**src/rtl/dot_matrix_pkg.sv**
```systemverilog
// Shared types, constants and pixel helpers for the 4x4 dot-matrix cursor controller.
package dot_matrix_pkg;

  localparam int unsigned MAT_DIM = 4;
  localparam int unsigned IDX_W   = 2;
  localparam int unsigned PIX_W   = 2 * IDX_W;
  localparam int unsigned NPIX    = MAT_DIM * MAT_DIM;

  typedef enum logic [1:0] {StOff, StReady, StMove, StHold} state_e;
  typedef enum logic [1:0] {DirUp, DirRight, DirDown, DirLeft} dir_e;

  function automatic logic [PIX_W-1:0] pix_idx(input logic [IDX_W-1:0] row,
                                                input logic [IDX_W-1:0] col);
    return PIX_W'(row) * PIX_W'(MAT_DIM) + PIX_W'(col);
  endfunction

  function automatic logic [NPIX-1:0] pix_mask(input logic [IDX_W-1:0] row,
                                               input logic [IDX_W-1:0] col);
    return NPIX'(1) << pix_idx(row, col);
  endfunction

endpackage

```
**src/rtl/dot_matrix_cursor_ctrl_scan.sv**
```systemverilog
// Row scanner: holds each row for SCAN_DIV cycles and drives one-hot row_sel with that row's
// frame bits on col_data. Outputs are zero while disabled.
module dot_matrix_scan
  import dot_matrix_pkg::*;
#(
  parameter int unsigned SCAN_DIV = 1000
) (
  input  logic                clk,
  input  logic                rst,
  input  logic                en,
  input  logic [NPIX-1:0]     frame,
  output logic [MAT_DIM-1:0]  row_sel,
  output logic [MAT_DIM-1:0]  col_data
);

  localparam int unsigned DivW = (SCAN_DIV > 1) ? $clog2(SCAN_DIV) : 1;
  localparam logic [DivW-1:0] DivMax = DivW'(SCAN_DIV - 1);

  logic [DivW-1:0]  div_q;
  logic [IDX_W-1:0] row_q;
  logic [IDX_W-1:0] row_nxt;

  assign row_nxt = row_q + IDX_W'(1);

  always_ff @(posedge clk) begin
    if (rst || !en) begin
      div_q    <= '0;
      row_q    <= '0;
      row_sel  <= '0;
      col_data <= '0;
    end else if (row_sel == '0) begin
      // First enabled cycle: start a full-length dwell on row 0.
      div_q    <= '0;
      row_q    <= '0;
      row_sel  <= MAT_DIM'(1);
      col_data <= frame[pix_idx(IDX_W'(0), IDX_W'(0)) +: MAT_DIM];
    end else if (div_q == DivMax) begin
      div_q    <= '0;
      row_q    <= row_nxt;
      row_sel  <= MAT_DIM'(1) << row_nxt;
      col_data <= frame[pix_idx(row_nxt, IDX_W'(0)) +: MAT_DIM];
    end else begin
      div_q    <= div_q + DivW'(1);
      col_data <= frame[pix_idx(row_q, IDX_W'(0)) +: MAT_DIM];
    end
  end

endmodule

```
**src/rtl/dot_matrix_cursor_ctrl.sv**
```systemverilog
// 4x4 dot-matrix cursor controller: button arbitration, wrap-around cursor, frame buffer, scan.
// Define DOT_MATRIX_TRAIL_EN to keep a trail of visited pixels in the frame.
module dot_matrix_cursor_ctrl
  import dot_matrix_pkg::*;
#(
  parameter int unsigned SCAN_DIV   = 1000,
  parameter int unsigned REPEAT_DLY = 5000000
) (
  input  logic               clk,
  input  logic               rst,
  input  logic               power,
  input  logic               up,
  input  logic               down,
  input  logic               left,
  input  logic               right,
  input  logic               clr,
  output logic [MAT_DIM-1:0] row_sel,
  output logic [MAT_DIM-1:0] col_data,
  output logic [IDX_W-1:0]   cur_row,
  output logic [IDX_W-1:0]   cur_col,
  output logic [NPIX-1:0]    frame
);

  localparam int unsigned RptW = (REPEAT_DLY > 1) ? $clog2(REPEAT_DLY) : 1;
  localparam logic [RptW-1:0] RptMax = RptW'(REPEAT_DLY - 1);

  state_e           state_q, state_d;
  dir_e             dir_q, dir_d, arb_dir;
  logic [IDX_W-1:0] row_q, row_d, col_q, col_d, mv_row, mv_col;
  logic [NPIX-1:0]  frame_q, frame_d;
  logic [RptW-1:0]  rpt_q, rpt_d;
  logic             btn_any;

  assign btn_any = up | down | left | right;

  always_comb begin
    if (up)         arb_dir = DirUp;
    else if (right) arb_dir = DirRight;
    else if (down)  arb_dir = DirDown;
    else            arb_dir = DirLeft;
  end

  always_comb begin
    mv_row = row_q;
    mv_col = col_q;
    unique case (dir_q)
      DirUp:    mv_row = row_q - IDX_W'(1);
      DirDown:  mv_row = row_q + IDX_W'(1);
      DirLeft:  mv_col = col_q - IDX_W'(1);
      DirRight: mv_col = col_q + IDX_W'(1);
      default:  ;
    endcase
  end

  always_comb begin
    state_d = state_q;
    dir_d   = dir_q;
    row_d   = row_q;
    col_d   = col_q;
    frame_d = frame_q;
    rpt_d   = rpt_q;
    if (!power) begin
      state_d = StOff;
      row_d   = '0;
      col_d   = '0;
      frame_d = '0;
      rpt_d   = '0;
    end else begin
      unique case (state_q)
        StOff: begin
          state_d = StReady;
          frame_d = NPIX'(1);
        end
        StReady: begin
          rpt_d = '0;
          if (clr) frame_d = pix_mask(row_q, col_q);
          if (btn_any) begin
            dir_d   = arb_dir;
            state_d = StMove;
          end
        end
        StMove: begin
          row_d   = mv_row;
          col_d   = mv_col;
`ifdef DOT_MATRIX_TRAIL_EN
          frame_d = frame_q | pix_mask(mv_row, mv_col);
`else
          frame_d = pix_mask(mv_row, mv_col);
`endif
          if (clr) frame_d = pix_mask(mv_row, mv_col);
          rpt_d   = '0;
          state_d = StHold;
        end
        StHold: begin
          if (clr) frame_d = pix_mask(row_q, col_q);
          if (!btn_any) begin
            rpt_d   = '0;
            state_d = StReady;
          end else if (rpt_q == RptMax) begin
            dir_d   = arb_dir;
            state_d = StMove;
          end else begin
            rpt_d = rpt_q + RptW'(1);
          end
        end
        default: state_d = StOff;
      endcase
    end
  end

  always_ff @(posedge clk) begin
    if (rst) begin
      state_q <= StOff;
      dir_q   <= DirUp;
      row_q   <= '0;
      col_q   <= '0;
      frame_q <= '0;
      rpt_q   <= '0;
    end else begin
      state_q <= state_d;
      dir_q   <= dir_d;
      row_q   <= row_d;
      col_q   <= col_d;
      frame_q <= frame_d;
      rpt_q   <= rpt_d;
    end
  end

  assign cur_row = row_q;
  assign cur_col = col_q;
  assign frame   = frame_q;

  // Scanner follows the next state and frame so it goes dark on the same edge as power drop.
  dot_matrix_scan #(
    .SCAN_DIV (SCAN_DIV)
  ) u_scan (
    .clk      (clk),
    .rst      (rst),
    .en       (state_d != StOff),
    .frame    (frame_d),
    .row_sel  (row_sel),
    .col_data (col_data)
  );

endmodule

```
**config.mk**
```make
export PLATFORM = asap7
export DESIGN_NAME = dot_matrix_cursor_ctrl
export DESIGN_NICKNAME = d
export VERILOG_FILES = /design/src/rtl/dot_matrix_pkg.sv /design/src/rtl/dot_matrix_cursor_ctrl_scan.sv /design/src/rtl/dot_matrix_cursor_ctrl.sv
export SDC_FILE = /design/constraint.sdc
export NUM_CORES = 1
export LEC_CHECK = 0
export BUFFER_PORTS_ARGS = -buffer_cell BUFx4_ASAP7_75t_R
export CORE_ASPECT_RATIO = 0.8
export CORE_MARGIN = 1.5
export CORE_UTILIZATION = 57
export CORNER = BC
export CTS_CLUSTER_SIZE = 10
export DETAILED_ROUTE_END_ITERATION = 10
export PLACE_DENSITY_LB_ADDON = 0.25
export SYNTH_ARGS = -nofsm -noshare
export SYNTH_HDL_FRONTEND = slang
export SYNTH_SLANG_ARGS = --single-unit
```
**constraint.sdc**
```tcl
# times in ps, capacitances in fF
create_clock -name clk -period 510 [get_ports clk]
set_clock_uncertainty 5 [all_clocks]
set_input_delay 153 -clock clk [delete_from_list [all_inputs] [get_ports clk]]
set_output_delay 153 -clock clk [all_outputs]
set_load 5 [all_outputs]
```
# == Yosys cells after proc, flatten, opt, wreduce, memory -nomap -nowiden ==
# Index checks and enable logic that the tools add are counted.
# W data, S select, Z words.
# word_totals
elab_cells,81
inputBits,8
regBits,67
# op_classes
bitwise,4
add_sub_neg,9
n_shift,5
muxes,24
n_eq_ne,12
reduce_logical,16
# ops
operator,count
$pmux W16 S3,1
$mux W23,2
$pmux W23 S2,1
$mux W16,2
$shiftx A16 B5 Y4,2
$shl A1 B4 Y16 const A,2
$add A23 B1 Y23 const B,1
$eq A23 B23 Y1 const B,1
$mux W2,9
$pmux W2 S2,3
$add A10 B1 Y10 const B,1
$eq A10 B10 Y1 const B,1
$add A4 B2 Y4,2
$eq A2 B2 Y1 const B,4
$mux W4,2
$pmux W2 S4,1
$reduce_bool A2 Y1,4
$reduce_or A2 Y1,4
$add A2 B1 Y2 const B,3
$ne A2 B2 Y1 const B,3
$reduce_and A5 Y1,1
$eq A2 B1 Y1 const B,2
$logic_not A2 Y1,2
$logic_not A4 Y1,1
other kinds (10),15

# == Logic depth before layout (Yosys ltp) ==
# Gate-level depths: netlist of run 1.
# depth
word_depth,10
depth_mapped,9
depth_no_buf,7

# == Cells and area by module ==
# A second synthesis of run 1 with hierarchy kept.
# hier_totals
cells_unflattened,493
area_unflattened_um2,60.492
# by_module_without_submodules
module,seq_area_each_um2,area_per_inst_um2,n_inst,cells_each
dot_matrix_cursor_ctrl,13.705,42.326,1,354
dot_matrix_scan,5.832,18.167,1,139

# == Worst setup path after synthesis of run 1 ==
# OpenSTA, ideal clock, no wires.
# synth_path
path_kind,input to register
startpoint,input port left
endpoint,register rpt_q[20]
setup_ps,14.9
required_time_ps,490.1
path_slack_ps,142.5
n_path_buf,1
cell_stages,8
t_arrival_ps,347.6
path_cell_list,OR4x1 AND3x1 OR5x1 AO21x2 BUFx6f OR4x1 XOR2x2 AND2x4
# synth_via
elab_chain_cells,4
word_cells_on_any_way,6
cone_classes,eq/ne (1); mux (2); bitwise (2); reduce/logical (1)
# synth_lines
item,line,text
start: declaration,dot_matrix_cursor_ctrl.sv:14,"input logic left,"
$or A1 B1 Y1 (*) (2 in a row),dot_matrix_cursor_ctrl.sv:34,assign btn_any = up | down | left | right;
$mux W23 / $ne A3 B3 Y1 (equally long branches),-,
$pmux W23 S2 / $reduce_and A2 Y1 (equally long branches),-,
end signal: assignment,dot_matrix_cursor_ctrl.sv:125,rpt_q <= rpt_d;
end: declaration,dot_matrix_cursor_ctrl.sv:31,"logic [RptW-1:0] rpt_q, rpt_d;"
# Every way passes the cells marked *; elsewhere a longest branch is shown, timed or not.
# A chain may end at the register's enable or synchronous reset.

# == Worst setup path after layout of run 1 ==
# layout_path
startpoint,"register col_q[0], in the netlist cur_col[0]"
endpoint,output port cur_col[0]
# layout_rtl
item,line,text
start: declaration,dot_matrix_cursor_ctrl.sv:29,"logic [IDX_W-1:0] row_q, row_d, col_q, col_d, mv_row, mv_col;"
start signal: assignment,dot_matrix_cursor_ctrl.sv:123,col_q <= col_d;
end: declaration,dot_matrix_cursor_ctrl.sv:20,"output logic [IDX_W-1:0] cur_col,"
# No word-level cell between the ends.

==> results of run 1 <==
==> logic make-up (layout without fill, tap and decap cells) <==
group                     count (synthesis)  after routing  share of synthesized area (%)
AOI/OAI and AO/OA                        89             89                          19.80
xor gates and xnor gates                 16             16                          4.800
buffers and inverters                    73             99                          7.499
DFF                                      67             67                          36.54
and+or+nand+nor                         177            177                          31.36
==> sequential cells by signal, indices dropped and copies added (netlist names) <==
signal / count
u_scan.div_q: 10
u_scan.row_sel: 4
state_q: 2
cur_row: 2
rpt_q: 23
frame: 16
dir_q: 2
u_scan.col_data: 4
cur_col: 2
u_scan.row_q: 2
==> worst max-delay path, stage by stage (launching register included) <==
cell and delay [ps]:
DFFHQNx1 77, INVx1 40, BUFx4 35
==> worst paths after layout <==
kind	end	slack, ps
max	cur_col[0]	150
min	u_scan.div_q[2]	41
max reg2reg	rpt_q[20]	178
min reg2reg	u_scan.div_q[2]	41
==> power by group <==
| group | internal, W | switching [W] | total, W |
|---|---|---|---|
| clock | 0.0000764 | 0.0000681 | 0.000145 |
| sequential | 0.000199 | 0.00000351 | 0.000203 |
| combinational | 0.0000102 | 0.0000154 | 0.0000256 |
==> cells in the final DEF (no fill, tap or decap), types with 2 or more instances in the layout <==
cell type,n
XOR2x2,6
AND3x1,28
OAI22x1,6
OR5x1,13
NOR2x1,19
BUFx4,44
AO21x1,15
NOR3x1,5
AND2x2,23
OA21x2,20
OR2x2,10
OAI21x1,15
OR3x1,27
AOI21x1,5
NAND2x1,26
AND5x1,4
OA211x2,10
AND4x1,4
INVx1,50
OA22x2,13
OR4x1,15
BUFx12,2
XNOR2x2,10
DFFHQNx1,67
OA221x2,2
==> metrics by stage <==
step,cells,cell area [sq um],setup WS [ps],utilization (%)
after CTS,510,58.67,152.7,64.90
after detailed placement,496,57.02,120.3,63.08
after floorplan,422,53.46,142.5,-
after global placement,496,57.02,121.2,63.08
after global routing,510,58.67,142.8,64.90
final,510,58.67,149.5,64.90
==> layout make-up <==
class	count	area, sq um
sequential	67	19.54
fill	497	31.73
clock buffer	13	1.575
tap	62	1.808
inverter	50	2.187
clock inverter	1	0.07290
timing repair buffer	35	3.572
multi-input combinational	282	29.92
==> layer usage <==
metal / wire length [microns] / part of all wire (%) / GRT usage (%) / vias to the layer above
M3: 456 / 45 / 14.01 / 252
M2: 415 / 41 / 19.14 / 2051
M5: 17 / 1.7 / 1.217 / 0
M1: - / - / - / 1515
M4: 113 / 11 / 3.489 / 28
M6: 0 / 0 / 0 / 0
M7: 0 / 0 / 0 / -
==> impl_metrics.yaml, run 1 <==
timing:
  fin_crit_sh_pct: 70.68
  timing.fmax_mhz: 2774
  post-route-min-period_ps: 360.5
  grt_setup_unrepaired: "no"
  hold_slack_ps: 40.59
  tightest_slew_ps: 150.5
  hold_violations: 0
  fin_setup_tns_ps: 0
  relSlewSlack_pct: 52.98
  maxSlewViolCount: 0
  finalSetupViolations: 0
global_route:
  grt_pass1_vias: 3434
  grt-ovfl-total: 0
  grt.total_usage_pct: 7.760
  grt_pass1_wl_microns: 1643
  grt_max_degree: 25
yosys:
  synth_most_common_cell: "DFFHQNx1"
  yosys_most_used_dff: "DFFHQNx1"
  post_synth_num_cell_types: 31
  synthCells: 422
  netlist_area_sq_um: 53.47
  synth_seq_cells: 67
  synthDominantCellAreaShare_pct: 36.54
  ys_async_sr_fraction_pct: 0
  synth_area_per_cell_sq_um: 0.1267
  syn_nets: 430
  synth_commonest_cells: "67 x DFFHQNx1, 50 x INVx1, 28 x AND3x1"
  synth_top_cells_by_area: "DFFHQNx1 37%, AND3x1 4.6%, OR3x1 4.4%"
  ys_seq_area_share_pct: 36.54
  ys_warn_count: 1
  synth_area_leader_cell: "DFFHQNx1"
power_and_ir_drop:
  irDropWorstVdd_mv: 2.529
  p_total_w: 0.0003730
  power.density_nw_per_um2: 6357
  leakage_nw: 37.83
cts:
  hold_buffers: 0
  cts_buffer_depth: 2
  cts_tree: "done"
  cts_setup_buffers: 0
  path_clk_slew_ps: 15
  post_cts_resized: 0
  worstSkewPairLatency_ps: 47
  cts_sinks: 67
  numCtsBuffers: 9
  cts_max_level: 3
  cts_root_buffer: "BUFx4"
worst_setup_path:
  crit_required_ps: 352
  worstSetupPathType: "reg2out"
  cp-end-kind: "primary output"
  worstSetupStartpointType: "flip-flop"
  cp.arrival_ps: 202
  cp-startpoint: "cur_col[0]"
  r2r_cells: 7
  r2r-start: "state_q[0]"
  path_max_fanout: 17
hold_path:
  hp-start: "u_scan.div_q[2]"
  hold_path.class: "reg2reg"
  hold-path-cell-count: 2
floorplan:
  dieArea_sq_um: 161.3
  die_h_microns: 11.66
  core_sq_um: 90.40
  fp.dieW_microns: 13.83
  initial_utilization_pct: 59.15
  io_pins: 36
  rows: 31
layout:
  drive_gt1_share_pct: 32.81
  area_growth_pct: 9.735
  antennaDiodeCount: 0
  num-nets-final: 453
route:
  ant_nets: 0
  drt_iter0_drc: 33
  drc: 0
  via_per_inst: 7.541
  routed_wl_microns: 1004
  via_count: 3846
  first_pass_iters: 4
  wl_per_cell_microns: 1.969
placement:
  hpwl_microns: 740.9
  portBuffers: 35
  place.gp.congestion: 0.5715
run:
  max_cap_viol_count: 0
run_status:
  status: "completed"
Note: power is estimated with default switching activity, not from simulation.
==> inputs of run 2 (changes only) <==
CORE_UTILIZATION = 54   (was 57)
clock period = 326 ps   (was 510 ps; I/O delays follow)
==> run 2 against run 1 <==
Compared with the run above: die area increased by 4.2%; clock power is 140% higher; worst setup slack worse by 120 ps; final cell count increased by 2.2%; register-to-register slack lost 120 ps; power is 91% higher; cell area grew 3.2%; via count down 1.5%; core utilization is 1.6 points lower; count of clock-buffer cells in the layout up 2; sequential share of layout area shrank 1.0 points.
==> impl_metrics.yaml, run 2 (synthesis gave the netlist of run 1 again) <==
power_and_ir_drop:
  p_switching_w: 0.0001525
  netSwitchingFraction_pct: 21.40
  leakage_nw: 40.11
  seq_power_share_pct: 44.0
  combPwrFrac_pct: 6.2
  pwr-share-clk_pct: 49.8
  p_total_w: 0.0007125
  irDropWorstVdd_mv: 6.184
  internal_power_w: 0.0005600
  power.density_nw_per_um2: 11770
route:
  via_count: 3788
  drt_iter0_drc: 65
  ant_nets: 0
  drc: 0
  wl_per_cell_microns: 1.933
  routed_wl_microns: 1007
  via_per_inst: 7.271
  first_pass_iters: 4
layout:
  stdcell_count: 521
  final_util_pct: 63.29
  num-nets-final: 460
  top_register: "rpt_q"
  largest_reg_flops: 23
  area_growth_pct: 13.23
  final.fill_count: 508
  post-route-cell-area_sq_um: 60.54
  layout_commonest_cell: "DFFHQNx1"
  drive_gt1_share_pct: 34.14
  final_cell_mix: "67 x DFFHQNx1, 50 x INVx1, 44 x BUFx4"
  antennaDiodeCount: 0
placement:
  place.gp.congestion: 0.5812
  dp_cells: 505
  portBuffers: 35
  hpwl_microns: 758.2
  placed_cell_area_sq_um: 57.69
timing:
  grt_setup_unrepaired: "no"
  tightest_slew_ps: 109.9
  fin_setup_tns_ps: 0
  relSlewSlack_pct: 65.67
  finalSetupViolations: 0
  maxSlewViolCount: 0
  fin_crit_sh_pct: 90.63
  post-route-min-period_ps: 295.5
  timing.fmax_mhz: 3385
  hold_violations: 0
global_route:
  grtUsagem2_pct: 17.66
  use_m3_pct: 13.95
  grt.total_usage_pct: 7.502
  grt_pass1_vias: 3458
  use_m4_pct: 3.037
  grt_max_degree: 24
  grt_busiest_layer: "M2"
  grt_pass1_wl_microns: 1613
  grt-ovfl-total: 0
cts:
  path_clk_slew_ps: 18
  cts_setup_buffers: 0
  cts_root_buffer: "BUFx4"
  numCtsBuffers: 9
  worstSkewPairLatency_ps: 47
  cts_tree: "done"
  cts_max_level: 3
  hold_buffers: 0
  cts_sinks: 67
  post_cts_resized: 0
  cts_buffer_depth: 2
floorplan:
  die_h_microns: 11.90
  fp.dieW_microns: 14.12
  rows: 32
  initial_utilization_pct: 55.90
  core_sq_um: 95.64
  dieArea_sq_um: 168.1
  io_pins: 36
worst_setup_path:
  path_max_fanout: 9
  cp-end-kind: "primary output"
  worstSetupPathType: "reg2out"
  regToRegSetupSlack_ps: 62
  crit_required_ps: 223
  crit_chain: "BUFx3 > INVx1 > BUFx4"
  cp.arrival_ps: 193
  worstSetupStartpointType: "flip-flop"
  crit_slowest_cell: "DFFHQNx1"
  cp_slowest_stage_delay_ps: 62
run_status:
  status: "completed"
run:
  max_cap_viol_count: 0
hold_path:
  hold_path.class: "reg2reg"
run 2: path summary, 6_finish.rpt:
path,startpoint,to,cells after the start
setup / recovery,cur_row[0],cur_row[0],3
hold / removal,rpt_q[4],rpt_q[4],2
setup reg to reg,rpt_q[0],rpt_q[20],7
hold reg to reg,rpt_q[4],rpt_q[4],2
run 2: worst max-delay path: cells and delay by family (launching register included):
family | cells | cell delay [ps]
flip-flops | 1 | 62
buffers and inverters | 3 | 82
run 2: layer usage:
metal,vias to the layer above,routed length (microns)
M1,1531,-
M2,2027,418
M3,185,464
M4,43,94
M5,2,29
M6,0,0
M7,-,0
run 2: final cells by class:
class | instances | area, sq um | share of cell area, %
inverters | 50 | 2.187 | 3.613
multi-input cells | 282 | 29.92 | 49.42
clock buffers | 15 | 2.726 | 4.504
flip-flops and latches | 67 | 19.54 | 32.27
clock inverters | 1 | 0.1166 | 0.1927
repair buffers | 42 | 4.184 | 6.912
well taps | 64 | 1.866 | 3.083
run 2: power groups by stage:
stage | Combinational [W] | Clock (W) | Sequential, W
floorplan | 0.0000365 | 0 | 0.000324
global placement | 0.0000439 | 0 | 0.000325
detailed placement | 0.0000442 | 0 | 0.000325
CTS | 0.0000444 | 0.000357 | 0.000313
global route | 0.0000461 | 0.000368 | 0.000313
finish | 0.0000444 | 0.000355 | 0.000313
run 2: through the flow:
| step | hold WS, ps | setup WS [ps] |
|---|---|---|
| 4_1_cts | 40.88 | 32.81 |
| 3_5_place_dp | 40.68 | 4.840 |
| 6_report | 40.82 | 30.54 |
| 5_1_grt | 41.97 | 25.65 |
| 3_3_place_gp | 40.04 | 5.853 |
| 2_1_floorplan | 39.20 | 13.69 |
==> inputs of run 3 (changes only) <==
GPL_TIMING_DRIVEN = 0   (was unset)
MAX_ROUTING_LAYER = M5   (was unset)
==> run 3 against run 2 <==
Compared with the run above: sequential power is essentially flat; sequential share of layout area is essentially flat; power shrank 20%; critical path depth grew 6; count of clock-buffer cells in the layout is the same; critical path type is now in2reg; critical endpoint is now rpt_q[20].
==> impl_metrics.yaml, run 3 (synthesis gave the netlist of run 1 again) <==
run_status:
  status: "completed"
placement:
  portBuffers: 35
  hpwl_microns: 791.9
  place.gp.congestion: 0.6561
  post-place-ws_ps: -13.50
route:
  first_pass_iters: 3
  drt_iter0_drc: 134
  routed_wl_microns: 1060
  drc: 0
  via_count: 3887
  via_per_inst: 7.238
  ant_nets: 0
  wl_per_cell_microns: 1.974
layout:
  num-nets-final: 476
  multi_input_comb_area_sq_um: 29.92
  top_register: "rpt_q"
  area_growth_pct: 13.09
  final_cell_mix: "67 x DFFHQNx1, 50 x INVx1, 44 x BUFx4"
  layout_commonest_cell: "DFFHQNx1"
  antennaDiodeCount: 0
  register_area_sq_um: 19.54
  final.fill_count: 486
  final_util_pct: 63.22
  drive_gt1_share_pct: 36.36
  largest_reg_flops: 23
power_and_ir_drop:
  leakage_nw: 39.96
  irDropWorstVdd_mv: 4.082
  power.density_nw_per_um2: 9446
worst_setup_path:
  cp_slowest_stage_delay_ps: 36
  critPathMostFrequentCell: "OR4x1"
  crit_required_ps: 359
  worstSetupPathType: "in2reg"
  cp_num_buf_inv: 2
  path_max_fanout: 10
  crit_chain: "BUFx4 > OR4x1 > AND3x1 > OR5x1 > AO21x2 > BUFx6f > OR4x1 > XOR2x2 > AND2x4"
  cp-end-kind: "flip-flop"
  worstSetupStartpointType: "primary input"
  crit_slowest_cell: "OR5x1"
  cp.arrival_ps: 321
  worst_path_dominant_cell_family: "simple AND/OR/NAND/NOR gates"
timing:
  relSlewSlack_pct: 82.76
  fin_crit_sh_pct: 88.51
  timing.fmax_mhz: 3466
  fin_setup_tns_ps: 0
  worst_slack_ps: 37.44
  post-route-min-period_ps: 288.6
  grt_setup_unrepaired: "no"
  hold_violations: 0
  finalSetupViolations: 0
  maxSlewViolCount: 0
  tightest_slew_ps: 55.17
global_route:
  grt_max_degree: 11
  grt_pass1_wl_microns: 1683
  grt-ovfl-total: 0
  grt_pass1_vias: 3525
  grt.total_usage_pct: 10.25
cts:
  cts_tree: "done"
  cts_sinks: 67
  path_clk_slew_ps: 17
  post_cts_resized: 0
  cts_max_level: 3
  worstSkewPairLatency_ps: 47
  cts_buffer_depth: 2
  numCtsBuffers: 9
  cts_setup_buffers: 0
  hold_buffers: 0
  cts_root_buffer: "BUFx4"
floorplan:
  fp.dieW_microns: 14.12
  core_sq_um: 95.64
  dieArea_sq_um: 168.1
  rows: 32
  io_pins: 36
  initial_utilization_pct: 55.90
  die_h_microns: 11.90
run:
  max_cap_viol_count: 0
hold_path:
  hold_path.class: "reg2reg"
run 3: cell types whose count changed in the layout (fill, tap and decap cells not counted), sizes merged:
cell  before  now
BUF       57   73
run 3: per-layer routing:
layer	vias to the layer above	GRT usage (%)	part of all wire [%]	wire [microns]
M7	-	-	0	0
M1	1563	-	-	-
M6	0	-	0	0
M4	31	3.891	11	117
M5	0	1.617	2.9	31
M2	2066	19.39	41	437
M3	227	13.79	45	474
run 3: worst paths after layout:
kind	start	end	slack [ps]	depth (start not counted)
min reg2reg	rpt_q[4]	rpt_q[4]	41	2
max	right	rpt_q[20]	37	9
max reg2reg	rpt_q[1]	rpt_q[20]	54	8
min	rpt_q[4]	rpt_q[4]	41	2
run 3: final cells by class:
cell class              instances  area share, %
multi-input cells             282          49.48
flip-flops and latches         67          32.31
repair buffers                 35          5.908
inverters                      50          3.617
well taps                      64          3.087
plain buffers                  23          3.014
clock buffers                  15          2.460
clock inverters                 1         0.1206
run 3: power by group:
part | leakage [nW] | total (W) | internal (W) | switching (W)
clock network | 1.13 | 0.000210 | 0.000101 | 0.000109
logic | 27.8 | 0.0000474 | 0.0000184 | 0.0000289
registers | 11.0 | 0.000314 | 0.000312 | 0.00000195
run 3: tightest hold or removal path: stages, from the launching register on:
cell      delay [ps]
DFFHQNx1          40
NAND2x1            7
AND3x1            12
run 3: through the flow:
step | hold WS (ps) | instance area, sq um | instances | total power (W)
2_1_floorplan | 39.20 | 53.46 | 422 | 0.0003609
3_3_place_gp | 40.18 | 58.90 | 521 | 0.0003714
3_5_place_dp | 40.65 | 58.90 | 521 | 0.0003716
4_1_cts | 41.17 | 60.46 | 537 | 0.0005729
5_1_grt | 42.47 | 60.46 | 537 | 0.0005848
6_report | 40.80 | 60.46 | 537 | 0.0005711
